$ cat config.mk
export PLATFORM = asap7
export DESIGN_NAME = srng_regif
export DESIGN_NICKNAME = d
export VERILOG_FILES = /design/src/rtl/srng_pkg.sv /design/src/rtl/srng_fifo.sv /design/src/rtl/srng_regif.sv
export SDC_FILE = /design/constraint.sdc
export NUM_CORES = 1
export LEC_CHECK = 0
export ABC_AREA = 1
export BUFFER_PORTS_ARGS = -buffer_cell BUFx2_ASAP7_75t_R
export CORE_MARGIN = 3
export CORE_UTILIZATION = 29
export CORNER = BC
export DETAILED_ROUTE_END_ITERATION = 16
export MAX_ROUTING_LAYER = M5
export PLACE_DENSITY = 0.49
export RECOVER_POWER = 25
export SKIP_LAST_GASP = 1
export SLEW_MARGIN = 15
export SYNTH_ARGS = -nofsm -noshare
export SYNTH_HDL_FRONTEND = slang
export SYNTH_SLANG_ARGS = --single-unit
$ cat constraint.sdc
# times in ps, capacitances in fF
create_clock -name clk -period 390 [get_ports clk]
set_clock_uncertainty 5 [all_clocks]
set_input_delay 97.5 -clock clk [delete_from_list [all_inputs] [get_ports clk]]
set_output_delay 97.5 -clock clk [all_outputs]
set_load 2 [all_outputs]
$ cat src/rtl/srng_pkg.sv
// ============================================================================
// srng_pkg : register map, field positions and ID constants for srng_regif
// Revision : 1.0
// ============================================================================
`default_nettype none

package srng_pkg;

    localparam logic [7:0] ADDR_NAME0             = 8'h00;
    localparam logic [7:0] ADDR_NAME1             = 8'h01;
    localparam logic [7:0] ADDR_VERSION           = 8'h02;
    localparam logic [7:0] ADDR_CTRL              = 8'h08;
    localparam logic [7:0] ADDR_STATUS            = 8'h09;
    localparam logic [7:0] ADDR_NUM_DIGESTS       = 8'h0a;
    localparam logic [7:0] ADDR_NUM_SAMPLE_CYCLES = 8'h0b;
    localparam logic [7:0] ADDR_DATA              = 8'h10;

    localparam int CTRL_FLUSH_BIT   = 0;
    localparam int CTRL_CLR_ERR_BIT = 1;
    localparam int STATUS_READY_BIT = 0;
    localparam int STATUS_ERROR_BIT = 1;

    localparam logic [31:0] NAME0_VALUE   = 32'h73726e67;
    localparam logic [31:0] NAME1_VALUE   = 32'h20202020;
    localparam logic [31:0] VERSION_VALUE = 32'h302e3130;

endpackage

`default_nettype wire

$ cat src/rtl/srng_fifo.sv
// ============================================================================
// srng_fifo : synchronous digest FIFO with push, pop, flush and level count
// Revision  : 1.0
// ============================================================================
`default_nettype none

module srng_fifo #(
    parameter int ADDR_BITS = 3
) (
    input  logic                 clk,
    input  logic                 reset_n,
    input  logic                 push,
    input  logic [31:0]          push_data,
    input  logic                 pop,
    input  logic                 flush,
    output logic [31:0]          head,
    output logic [ADDR_BITS:0]   level,
    output logic                 full,
    output logic                 empty
);

    localparam logic [ADDR_BITS:0] DEPTH = (ADDR_BITS + 1)'(1) << ADDR_BITS;

    logic [31:0]          mem [0:(1 << ADDR_BITS) - 1];
    logic [ADDR_BITS-1:0] wr_ptr;
    logic [ADDR_BITS-1:0] rd_ptr;
    logic                 push_ok;
    logic                 pop_ok;

    assign full    = (level == DEPTH);
    assign empty   = (level == '0);
    assign push_ok = push && !full;
    assign pop_ok  = pop && !empty;
    assign head    = mem[rd_ptr];

    // Storage has no reset; a word written in a flush cycle is orphaned by the pointer clear.
    always_ff @(posedge clk) begin
        if (push_ok) begin
            mem[wr_ptr] <= push_data;
        end
    end

    always_ff @(posedge clk or negedge reset_n) begin
        if (!reset_n) begin
            wr_ptr <= '0;
            rd_ptr <= '0;
            level  <= '0;
        end else if (flush) begin
            wr_ptr <= '0;
            rd_ptr <= '0;
            level  <= '0;
        end else begin
            if (push_ok) begin
                wr_ptr <= wr_ptr + 1'b1;
            end
            if (pop_ok) begin
                rd_ptr <= rd_ptr + 1'b1;
            end
            case ({push_ok, pop_ok})
                2'b10:   level <= level + 1'b1;
                2'b01:   level <= level - 1'b1;
                default: level <= level;
            endcase
        end
    end

endmodule

`default_nettype wire

$ cat src/rtl/srng_regif.sv
// ============================================================================
// srng_regif : register-bus responder serving buffered digests and config
// Revision   : 1.0
// ============================================================================
`default_nettype none

module srng_regif
    import srng_pkg::*;
#(
    parameter int          FIFO_ADDR_BITS            = 3,
    parameter logic [7:0]  DEFAULT_NUM_DIGESTS       = 8'h10,
    parameter logic [23:0] DEFAULT_NUM_SAMPLE_CYCLES = 24'h001000
) (
    input  logic        clk,
    input  logic        reset_n,
    input  logic        cs,
    input  logic        we,
    input  logic [7:0]  address,
    input  logic [31:0] write_data,
    output logic [31:0] read_data,
    input  logic [31:0] entropy_data,
    input  logic        entropy_valid,
    output logic        entropy_ready,
    output logic [7:0]  num_digests,
    output logic [23:0] num_sample_cycles
);

    logic                    rd_en;
    logic                    wr_en;
    logic                    data_rd;
    logic                    ctrl_wr;
    logic                    fifo_push;
    logic                    fifo_pop;
    logic                    fifo_flush;
    logic                    empty_rd;
    logic                    error;
    logic [31:0]             head;
    logic [FIFO_ADDR_BITS:0] level;
    logic                    full;
    logic                    empty;
    logic [31:0]             status;
    logic                    unused_write_data;

    assign rd_en      = cs && !we;
    assign wr_en      = cs && we;
    assign data_rd    = rd_en && (address == ADDR_DATA);
    assign ctrl_wr    = wr_en && (address == ADDR_CTRL);
    assign fifo_push  = entropy_valid && !full;
    assign fifo_pop   = data_rd && !empty;
    assign fifo_flush = ctrl_wr && write_data[CTRL_FLUSH_BIT];
    assign empty_rd   = data_rd && empty;

    assign entropy_ready     = !full;
    assign unused_write_data = ^write_data[31:24];

    srng_fifo #(
        .ADDR_BITS (FIFO_ADDR_BITS)
    ) u_fifo (
        .clk       (clk),
        .reset_n   (reset_n),
        .push      (fifo_push),
        .push_data (entropy_data),
        .pop       (fifo_pop),
        .flush     (fifo_flush),
        .head      (head),
        .level     (level),
        .full      (full),
        .empty     (empty)
    );

    // Sticky error: a same-cycle empty DATA read overrides the clear.
    always_ff @(posedge clk or negedge reset_n) begin
        if (!reset_n) begin
            error <= 1'b0;
        end else if (empty_rd) begin
            error <= 1'b1;
        end else if (ctrl_wr && write_data[CTRL_CLR_ERR_BIT]) begin
            error <= 1'b0;
        end
    end

    always_ff @(posedge clk or negedge reset_n) begin
        if (!reset_n) begin
            num_digests       <= DEFAULT_NUM_DIGESTS;
            num_sample_cycles <= DEFAULT_NUM_SAMPLE_CYCLES;
        end else if (wr_en) begin
            if (address == ADDR_NUM_DIGESTS) begin
                num_digests <= write_data[7:0];
            end
            if (address == ADDR_NUM_SAMPLE_CYCLES) begin
                num_sample_cycles <= write_data[23:0];
            end
        end
    end

    always_comb begin
        status                   = '0;
        status[STATUS_READY_BIT] = !empty;
        status[STATUS_ERROR_BIT] = error;
        status[15:8]             = 8'(level);
    end

    always_comb begin
        read_data = '0;
        if (rd_en) begin
            case (address)
                ADDR_NAME0:             read_data = NAME0_VALUE;
                ADDR_NAME1:             read_data = NAME1_VALUE;
                ADDR_VERSION:           read_data = VERSION_VALUE;
                ADDR_STATUS:            read_data = status;
                ADDR_NUM_DIGESTS:       read_data = {24'h0, num_digests};
                ADDR_NUM_SAMPLE_CYCLES: read_data = {8'h0, num_sample_cycles};
                ADDR_DATA:              read_data = empty ? 32'h0 : head;
                default:                read_data = '0;
            endcase
        end
    end

endmodule

`default_nettype wire

==> results of run 1 <==
layer usage:
layer  vias up  routed length (um)
M1        5849                   -
M2        8495                2630
M3         541                2540
M4          91                 334
M5           0                 196
M6           0                   0
M7           -                   0
logic make-up (layout without fill, tap and decap cells):
group	after synthesis	count (layout)	synth area share (%)
buffers and inverters	394	529	10.1
adders and majority gates	1	1	0.0955
xor gates and xnor gates	1	1	0.0751
and+or+nand+nor	461	461	20.3
AOI/OAI and AO/OA	568	568	26.9
other	1	43	0.0205
DFF	299	299	42.6
cell usage after synthesis (all sizes together), types with 6 or more instances:
master	instances	area share, %
DFFASRHQN	43	7.6
INV	289	5.9
NAND2	111	4.7
AND3	26	1.1
AOI21	41	2.2
BUF	105	4.1
NOR2	280	11
AO221	57	3.9
OR4	6	0.29
NAND3	29	2.2
AO21	349	15
OA21	106	5.1
DFFHQN	256	35
layout by cell type (no fill, tap or decap), types with 41 or more instances in the layout:
cell and n:
AO21x1 302, AO21x2 47, AO221x1 57, AOI21x1 41, BUFx2 137, BUFx3 43
DFFASRHQNx1 43, DFFHQNx1 256, INVx1 284, NAND2x1 109, NOR2x1 261, OA21x2 106
TIEHIx1 43
power by group through the flow:
| stage | clock (mW) | combinational, mW | sequential [mW] |
|---|---|---|---|
| after floorplan | 0 | 1.40 | 2.25 |
| after global placement | 0 | 1.52 | 2.27 |
| after detailed placement | 0 | 1.54 | 2.27 |
| after CTS | 0.946 | 1.55 | 2.23 |
| after global routing | 0.975 | 1.65 | 2.25 |
| final | 0.928 | 1.57 | 2.23 |
cell type report:
type	instances	area [um2]	share of cell area [%]
clock buffer	28	7.13	2.96
clock inverter	2	0.117	0.0484
inverter	289	12.8	5.30
multi-input combinational	1031	102	42.3
sequential	299	91.0	37.8
tap	248	7.23	3.00
tie	43	1.88	0.781
timing repair buffer	210	18.9	7.86
repair_timing:
action,CTS,global route
setup buffers,2,10
setup endpoints to repair,29,31
pin swaps,3,28
gates resized for setup,9,44
gates cloned,1,8
worst max-delay path: stages, from the launching register on:
cell,delay (ps)
DFFASRHQNx1,42
BUFx6f,17
BUFx24,21
AO21x1,41
AO221x1,25
NAND3x1,20
AOI21x1,12
BUFx3,17
state kept, by name (all words and copies together), names as in the netlist:
signal             cells
u_fifo.level           4
num_sample_cycles     24
u_fifo.rd_ptr          3
u_fifo.mem           256
error                  1
u_fifo.wr_ptr          3
num_digests            8
final timing paths:
| kind | slack (ps) | depth (start not counted) | start | endpoint |
|---|---|---|---|---|
| setup / recovery | -39 | 7 | u_fifo.rd_ptr[0]$_DFFE_PN0P_ | read_data[11] |
| hold / removal | 40 | 2 | u_fifo.mem[6][27]$_DFFE_PP_ | u_fifo.mem[6][27]$_DFFE_PP_ |
| setup reg to reg | 72 | 8 | u_fifo.level[2]$_DFFE_PN0P_ | u_fifo.mem[0][8]$_DFFE_PP_ |
| hold reg to reg | 40 | 2 | u_fifo.mem[6][27]$_DFFE_PP_ | u_fifo.mem[6][27]$_DFFE_PP_ |
| max in group asynchronous | 269 | 1 | reset_n | num_sample_cycles[12]$_DFFE_PN1P_ |
| min in group asynchronous | 53 | 1 | reset_n | num_sample_cycles[5]$_DFFE_PN0P_ |
==> results.md, run 1 <==
* Status: finished with violations
* Failing checks: setup timing
* Clk root buf: BUFx8
* Reg power frac at 47.1%
* Crit path kind: reg2out
* Endpoints failing setup at 12
* Placer Congestion at 0.579
* Top FF cell, synth: DFFHQNx1
* Period minus WS final at roughly 430 ps
* H-tree levels at 1
* Hold WC Path Type: reg2reg
* Period utilisation layout at 110%
* Sw frac at around 30%
* Die area at 0.00110 mm2
* Placed Cells at 2099
* Clock buffer depth at 3
* Slew headroom at approximately 37%
* Non-filler cells, final at about 2200
* Grt M2 use at roughly 15%
* Filler cells at 3475
* Tot GR Track Use at 7.48%
* Area growth syn-to-layout at 12.7%
* Clk network pwr share at 19.6%
* Comb power frac at 33.2%
* Yosys cell types at 35
* Vias in the first global route at about 13000
* Post-synthesis sequential area ratio at between 40% and 50%
* Layout net count at 1970
* Final ANT Viol Nets at 0
* Post-Syn Instances at approximately 1700
* Placed cell area at 230 um2
* Syn Area/Cell at ~0.12 um2
* Hold-fix buffers, CTS at 0
* Pwr Density at 19600 mW/mm2
* Worst setup EP type: output port
* Design Area, Final at about 240 um2
* Largest net degree at the start of global routing at 86
* I/O Buffers at 133
* Num rows at between 90 and 100
* Hold WS at 39.9 ps
* Maximum clock rate at approximately 2300 MHz
* CP required at around 290 ps
* Asr flop ratio synth at 14.4%
* First-pass GRT wire length at 7.99 mm
* Drt drc at 0
* Via count at 15000
* Slew Limit Fails at 0
* Hold Fails Final Rpt at 0
* I/O pin total at roughly 140
* Post-Place Worst Slack at 11.3 ps
* Final WL at 5.70 mm
* GRT busiest layer: M2
* WP data arrival at 327 ps
* Crit Path Max Fanout at 43
* Share of layout cells above drive strength 1 at 22.6%
* Starting Density at 29.5%
* Die Y at 33.1 um
* Dpl hpwl at about 3.9 mm
* CTS tree: built
* Max-cap viol count at 0
* Routed WL per cell at 2.65 um
* Ys Warns at 1
* CTS buffer count at 18
* Placeable Area at 725 um2
* #FFs+latches synth at 299
* Area of the mapped netlist at 214 um2
* NetSw at 1.43 mW
* Setup_tns at -301 ps
* CP Launch Type: flip-flop
* M3 global-route usage at between 10% and 20%
* Worst-path clk slew at about 15 ps
* Diode count at 0
* Vias per cell at ~7
* Leakage at around 140 nW
* Routing usage on M4 at 1.44%
* Share of the core filled with cells at 33.2%
* Initial DRC Count at 318
* RSZ-0062 raised after global routing: yes
* Worst skew pair latency at 67 ps
* Clock Sinks at 299
* Drt first pass iters at 4
* Chip width at 33.1 um
* VDD IR max at between 6 and 7 mV
* Int Power at 3.30 mW
* Worst slew pin tran at 203 ps
* Final worst slack at -39.1 ps
* Total design power at 4.73 mW
* Grt total ovfl at 0
Note: power is estimated with default switching activity, not from simulation.
==> run 2: changes to the inputs <==
--- a/config.mk
+++ b/config.mk
@@ -14,6 +14,8 @@
 export MAX_ROUTING_LAYER = M5
 export PLACE_DENSITY = 0.49
 export RECOVER_POWER = 25
+export REMOVE_ABC_BUFFERS = 1
+export SETUP_SLACK_MARGIN = 50.0
 export SKIP_LAST_GASP = 1
 export SLEW_MARGIN = 15
 export SYNTH_ARGS = -nofsm -noshare
==> results.md, run 2 (synthesis results as in run 1) <==
* Status: finished clean
* Top flop regs: u_fifo.mem: 256 flops, num_sample_cycles: 24 flops, num_digests: 8 flops
* Routed WL per cell at 2.80 um (+5.7%)
* Most common library cell in the layout ignoring fill and taps: AO21x1
* Final ANT Viol Nets at 0 (unchanged)
* DRT M2 WL at 2.65 mm (+0.57%)
* Flip-flop count of the largest register after layout at 256 (unchanged)
* Endpoints failing setup at 0 (-12)
* Worst skew pair latency at 68 ps (+2 ps)
* CP Launch Type: flip-flop
* Max-cap viol count at 0 (unchanged)
* Post-Place Worst Slack at 8.58 ps (-2.75 ps)
* Clock buffer depth at 3 (unchanged)
* R2r startpoint: u_fifo.level[0]$_DFFE_PN0P_
* Most flops, register: u_fifo.mem
* Dpl hpwl at 4.11 mm (+5.9%)
* Sw frac at 30.7% (+0.58 points)
* Worst path cell trace: INVx1 > NOR2x1 > BUFx10 > AO21x1 > AO221x1 > NAND3x1 > AOI21x1 > BUFx3
* CP required at 288 ps (about the same)
* Chip width at 33.1 um (unchanged)
* Endpoint of the worst-slack reg-to-reg timing path: u_fifo.mem[7][0]$_DFFE_PP_
* CP max-delay cell: DFFASRHQNx1
* Commonest non-fill, non-tap cells in the layout: AO21x1, INVx1, NOR2x1
* First-pass GRT wire length at 8.57 mm (+7.3%)
* Tot GR Track Use at 8.22% (+0.73 points)
* Crit path buffers/inverters at 3 (unchanged)
* Crit. path cell count at 8 (+1)
* Pwr Density at 19500 mW/mm2 (-0.71%)
* Register area at 91.0 um2 (unchanged)
* NetSw at 1.46 mW (+2.3%)
* Placeable Area at 725 um2 (unchanged)
* Vias in the first global route at 13300 (+2.7%)
* DR top layer: M5
* Grt total ovfl at 0 (unchanged)
* Placer Congestion at 0.595 (+2.6%)
* Hold WS at 33.1 ps (-6.72 ps)
* Int Power at 3.29 mW (-0.49%)
* Period utilisation layout at 98.3% (-12 points)
* Comb power frac at 33.8% (+0.6 points)
* Leakage at 146 nW (+3.4%)
* Reg power frac at 46.9% (-0.2 points)
* Hold-fix buffers, CTS at 0 (unchanged)
* Diode count at 0 (unchanged)
* Maximum clock rate at 2610 MHz (+12%)
* VDD IR max at 5.69 mV (-9.0%)
* Worst slew pin tran at 180 ps (-22.4 ps)
* Reg2Reg Setup Slack at 62 ps (-10 ps)
* Total design power at 4.74 mW (+0.35%)
* Num rows at 99 (unchanged)
* I/O Buffers at 133 (unchanged)
* Crit path kind: reg2out
* Clk network pwr share at 19.3% (-0.3 points)
* Final worst slack at 6.78 ps (+45.9 ps)
* I/O pin total at 142 (unchanged)
* CP delay by family, top: compound AO/OA/AOI/OAI gates
* Clock Sinks at 299 (unchanged)
* Area growth syn-to-layout at 13.9%
* Final WL at 6.07 mm (+6.4%)
* Initial DRC Count at 386 (+21%)
* Hold WC Path Type: in2async
* Drt drc at 0 (unchanged)
* Clk root buf: BUFx8
* Crit Path Max Fanout at 34 (-21%)
* RSZ-0062 raised after global routing: yes
* M3 Wirelength at 2.73 mm (+7.8%)
* Worst Reg2Reg Path Length in Cells at 10 (+2)
* Die Y at 33.1 um (unchanged)
* Max incr delay on CP at 50 ps (+7 ps)
* H-tree levels at 1 (unchanged)
* Layout net count at 1983 (+0.66%)
* Filler cells at 3544 (+2.0%)
* Worst-path clk slew at 15 ps (about the same)
* Worst setup EP type: output port
* CTS buffer count at 18 (unchanged)
* Drt first pass iters at 4 (unchanged)
* Period minus WS final at 383 ps (-45.9 ps)
* Multi-input logic area at 102 um2 (+0.46%)
* M4 wire len at 500 um (+50%)
* Vias per cell at 7.00 (+0.49%)
* Slew headroom at 43.6% (+7.0 points)
* Die area at 0.00110 mm2 (unchanged)
* Via count at 15200 (+1.2%)
* WP data arrival at 281 ps (-46 ps)
* Largest net degree at the start of global routing at 37 (-57%)
* Slew Limit Fails at 0 (unchanged)
* CTS tree: built
* Hold Fails Final Rpt at 0 (unchanged)
* Share of layout cells above drive strength 1 at 23.5% (+0.92 points)
* Starting Density at 29.5% (unchanged)
[run 2: final cells by class]
class / instances / area share (%)
clock buffer: 28 / 2.77
tie: 43 / 0.773
multi-input combinational: 1031 / 42.0
sequential: 299 / 37.4
inverter: 289 / 5.24
clock inverter: 4 / 0.156
timing repair buffer: 223 / 8.70
tap: 248 / 2.97
[run 2: worst max path at each step]
stage	slack (ps)	startpoint	to
2_1_floorplan	-380	u_fifo.rd_ptr[0]$_DFFE_PN0P_	read_data[0]
3_3_place_gp	9	address[6]	read_data[1]
3_5_place_dp	9	address[6]	read_data[1]
4_1_cts	14	u_fifo.rd_ptr[0]$_DFFE_PN0P_	read_data[11]
5_1_grt	-0.2	u_fifo.rd_ptr[0]$_DFFE_PN0P_	read_data[15]
6_report	7	u_fifo.rd_ptr[0]$_DFFE_PN0P_	read_data[0]
[run 2: per-stage QoR]
step           setup TNS (ps)  cell area (um2)  cells  utilization [%]
3_3_place_gp                0              231   2104             31.9
5_1_grt                -0.227              243   2165             33.6
4_1_cts                     0              243   2163             33.6
2_1_floorplan          -12123              207   1662                -
3_5_place_dp                0              231   2104             31.9
6_report                    0              243   2165             33.6
[run 2: power groups by stage]
| stage | clock network [mW] | registers (mW) | logic, mW |
|---|---|---|---|
| 3_5_place_dp | 0 | 2.27 | 1.54 |
| 6_report | 0.914 | 2.23 | 1.60 |
| 5_1_grt | 0.959 | 2.25 | 1.69 |
| 3_3_place_gp | 0 | 2.27 | 1.53 |
| 4_1_cts | 0.924 | 2.22 | 1.61 |
| 2_1_floorplan | 0 | 2.25 | 1.39 |
[run 2: worst reg2reg max path: stages, from the launching register on]
cell and delay [ps]:
DFFASRHQNx1 45, BUFx2 20, NAND2x2 8, NOR2x2 11, BUFx3 17, AOI21x1 26
AND2x2 36, NAND2x1 78, BUFx3 48, NOR2x1 12, AO21x1 17
[run 2: layer usage]
layer,up-vias,GRT usage (%)
M5,0,1.21
M6,0,-
M3,695,12.1
M7,-,-
M4,115,1.91
M1,5877,-
M2,8467,15.4
[run 2: what timing repair did]
action | CTS | global route
pin swaps | 19 | 17
setup buffers | 20 | 1
resized for setup | 64 | 11
gates cloned | 7 | 1
setup endpoints to repair | 32 | 32
==> run 3: changes to the inputs <==
--- a/config.mk
+++ b/config.mk
@@ -10,6 +10,7 @@
 export CORE_MARGIN = 3
 export CORE_UTILIZATION = 29
 export CORNER = BC
+export CTS_BUF_LIST = BUFx2_ASAP7_75t_R
 export DETAILED_ROUTE_END_ITERATION = 16
 export MAX_ROUTING_LAYER = M5
 export PLACE_DENSITY = 0.49
==> results.md, run 3 (synthesis results as in run 1) <==
* Status: finished with violations
* Failing checks: setup timing
* Diode count at 0 (unchanged)
* Period utilisation layout at 101% (+2.9 points)
* Critical Path Most Common Cell: BUFx2
* Worst path cell trace: BUFx2 > NOR2x1 > NAND2x1 > OR4x1 > INVx1 > BUFx6f > AOI221x1 > AOI21x1 > BUFx2
* CP required at 288 ps (about the same)
* Chip width at 33.1 um (unchanged)
* Worst slew pin tran at 181 ps (+0.784 ps)
* Clock buffer depth at 3 (unchanged)
* Pwr Density at 18700 mW/mm2 (-4.0%)
* R2r startpoint: u_fifo.level[2]$_DFFE_PN0P_
* Final worst slack at -4.65 ps (-11.4 ps)
* H-tree levels at 2 (+1)
* Maximum clock rate at 2530 MHz (-2.9%)
* CP Launch Type: primary input
* Via count at 15500 (+2.6%)
* Die area at 0.00110 mm2 (unchanged)
* Hold WC Path Type: in2async
* Hold-fix buffers, CTS at 0 (unchanged)
* Max incr delay on CP at 32 ps (-17 ps)
* Reg2Reg Setup Slack at 49 ps (-13 ps)
* Flip-flop count of the largest register after layout at 256 (unchanged)
* Share of layout cells above drive strength 1 at 26.4% (+2.9 points)
* Post-Place Worst Slack at 8.58 ps (unchanged)
* Num rows at 99 (unchanged)
* Starting Density at 29.5% (unchanged)
* I/O Buffers at 133 (unchanged)
* Top flop regs: u_fifo.mem: 256 flops, num_sample_cycles: 24 flops, num_digests: 8 flops
* Final WL at 6.18 mm (+1.8%)
* Endpoint of the worst-slack reg-to-reg timing path: u_fifo.mem[7][0]$_DFFE_PP_
* Vias per cell at 6.94 (-0.78%)
* Most flops, register: u_fifo.mem
* Leakage at 145 nW (-0.42%)
* Crit Path Max Fanout at 11 (-68%)
* Drt first pass iters at 4 (unchanged)
* Dpl hpwl at 4.11 mm (unchanged)
* I/O pin total at 142 (unchanged)
* Drt drc at 0 (unchanged)
* Design Area, Final at 245 um2 (+0.46%)
* CP max-delay cell: OR4x1
* Routed WL per cell at 2.76 um (-1.6%)
* Initial DRC Count at 414 (+7.3%)
* CTS buffer count at 54 (+36)
* Placeable Area at 725 um2 (unchanged)
* Period minus WS final at 395 ps (+11.4 ps)
* CTS tree: built
* WP data arrival at 292 ps (+11 ps)
* Worst-path clk slew at 20 ps (+5 ps)
* Slew Limit Fails at 0 (unchanged)
* Layout net count at 2029 (+2.3%)
* Area growth syn-to-layout at 14.4%
* Tot GR Track Use at 8.35% (+0.14 points)
* RSZ-0062 raised after global routing: yes
* Max-cap viol count at 0 (unchanged)
* Worst Reg2Reg Path Length in Cells at 10 (unchanged)
* Grt total ovfl at 0 (unchanged)
* Vias in the first global route at 13600 (+2.5%)
* Clk root buf: BUFx2
* Most common library cell in the layout ignoring fill and taps: AO21x1
* Worst skew pair latency at 80 ps (+11 ps)
* First-pass GRT wire length at 8.67 mm (+1.1%)
* Endpoints failing setup at 3 (+3)
* Largest net degree at the start of global routing at 37 (unchanged)
* Final ANT Viol Nets at 0 (unchanged)
* Total design power at 4.58 mW (-3.5%)
* Worst setup EP type: output port
* Hold Fails Final Rpt at 0 (unchanged)
* Clock Sinks at 299 (unchanged)
* Crit path kind: in2out
* Placed cell area at 231 um2 (unchanged)
* Commonest non-fill, non-tap cells in the layout: AO21x1, INVx1, NOR2x1
* Slew headroom at 43.4% (-0.24 points)
* Placer Congestion at 0.595 (unchanged)
* Die Y at 33.1 um (unchanged)
* VDD IR max at 3.57 mV (-37%)
-- run 3: changes by cell type in the layout (fill, tap and decap cells not counted), moves of 2 or more --
cell,before,now
BUFx16f,18,3
BUFx2,131,217
BUFx3,52,59
BUFx4,0,3
BUFx4f,9,2
BUFx6f,29,31
BUFx8,4,1
INVx2,2,8
INVx3,2,0
INVx5,3,0
-- run 3: stage by stage --
stage | cells | utilization, % | setup TNS [ps] | hold WS [ps]
floorplan | 1662 | - | -12123 | 38.2
finish | 2239 | 33.7 | -5.77 | 21.1
detailed placement | 2104 | 31.9 | 0 | 39.2
CTS | 2223 | 33.5 | -1.68 | 16.0
global placement | 2104 | 31.9 | 0 | 39.1
global route | 2239 | 33.7 | -420 | 9.76
-- run 3: worst max-delay path: cells and delay by family --
family / cells / cell delay, ps
buffers and inverters: 4 / 84
AO/OA/AOI/OAI: 2 / 27
AND/OR/NAND/NOR: 3 / 74
-- run 3: worst max-delay path by stage --
| stage | startpoint | to | slack (ps) | cells past startpoint |
|---|---|---|---|---|
| after floorplan | u_fifo.rd_ptr[0]$_DFFE_PN0P_ | read_data[0] | -380 | 5 |
| after global placement | address[6] | read_data[1] | 9 | 9 |
| after detailed placement | address[6] | read_data[1] | 9 | 9 |
| after CTS | u_fifo.rd_ptr[0]$_DFFE_PN0P_ | read_data[18] | -0.6 | 9 |
| after global routing | u_fifo.rd_ptr[0]$_DFFE_PN0P_ | read_data[18] | -17 | 9 |
| final | address[6] | read_data[2] | -5 | 9 |
-- run 3: layer usage --
layer / share of wire [%] / vias up / GRT usage [%] / wire length [um]
M1: - / 5996 / - / -
M2: 43 / 8618 / 15.4 / 2650
M3: 44 / 780 / 12.0 / 2730
M4: 9.5 / 155 / 2.26 / 584
M5: 3.4 / 0 / 1.65 / 208
M6: 0 / 0 / - / 0
M7: 0 / - / - / 0
-- run 3: repair_timing --
| action | 4_1_cts | 5_1_grt |
|---|---|---|
| gates cloned | 6 | 3 |
| setup endpoints to repair | 32 | 33 |
| gates resized for setup | 54 | 26 |
| setup buffers | 17 | 13 |
| pin swaps | 17 | 19 |
-- run 3: report_power, final --
part	switching [mW]	internal, mW
logic	0.788	0.820
clock network	0.443	0.302
registers	0.238	1.99
-- run 3: layout make-up --
cell class | instances | area (um2)
Inverter | 289 | 12.7
Clock buffer | 90 | 6.56
Tie cell | 43 | 1.88
Timing Repair Buffer | 233 | 22.4
Sequential cell | 299 | 91.0
Multi-Input combinational cell | 1031 | 102
Clock inverter | 6 | 0.350
Tap cell | 248 | 7.23
Fill cell | 3596 | 480
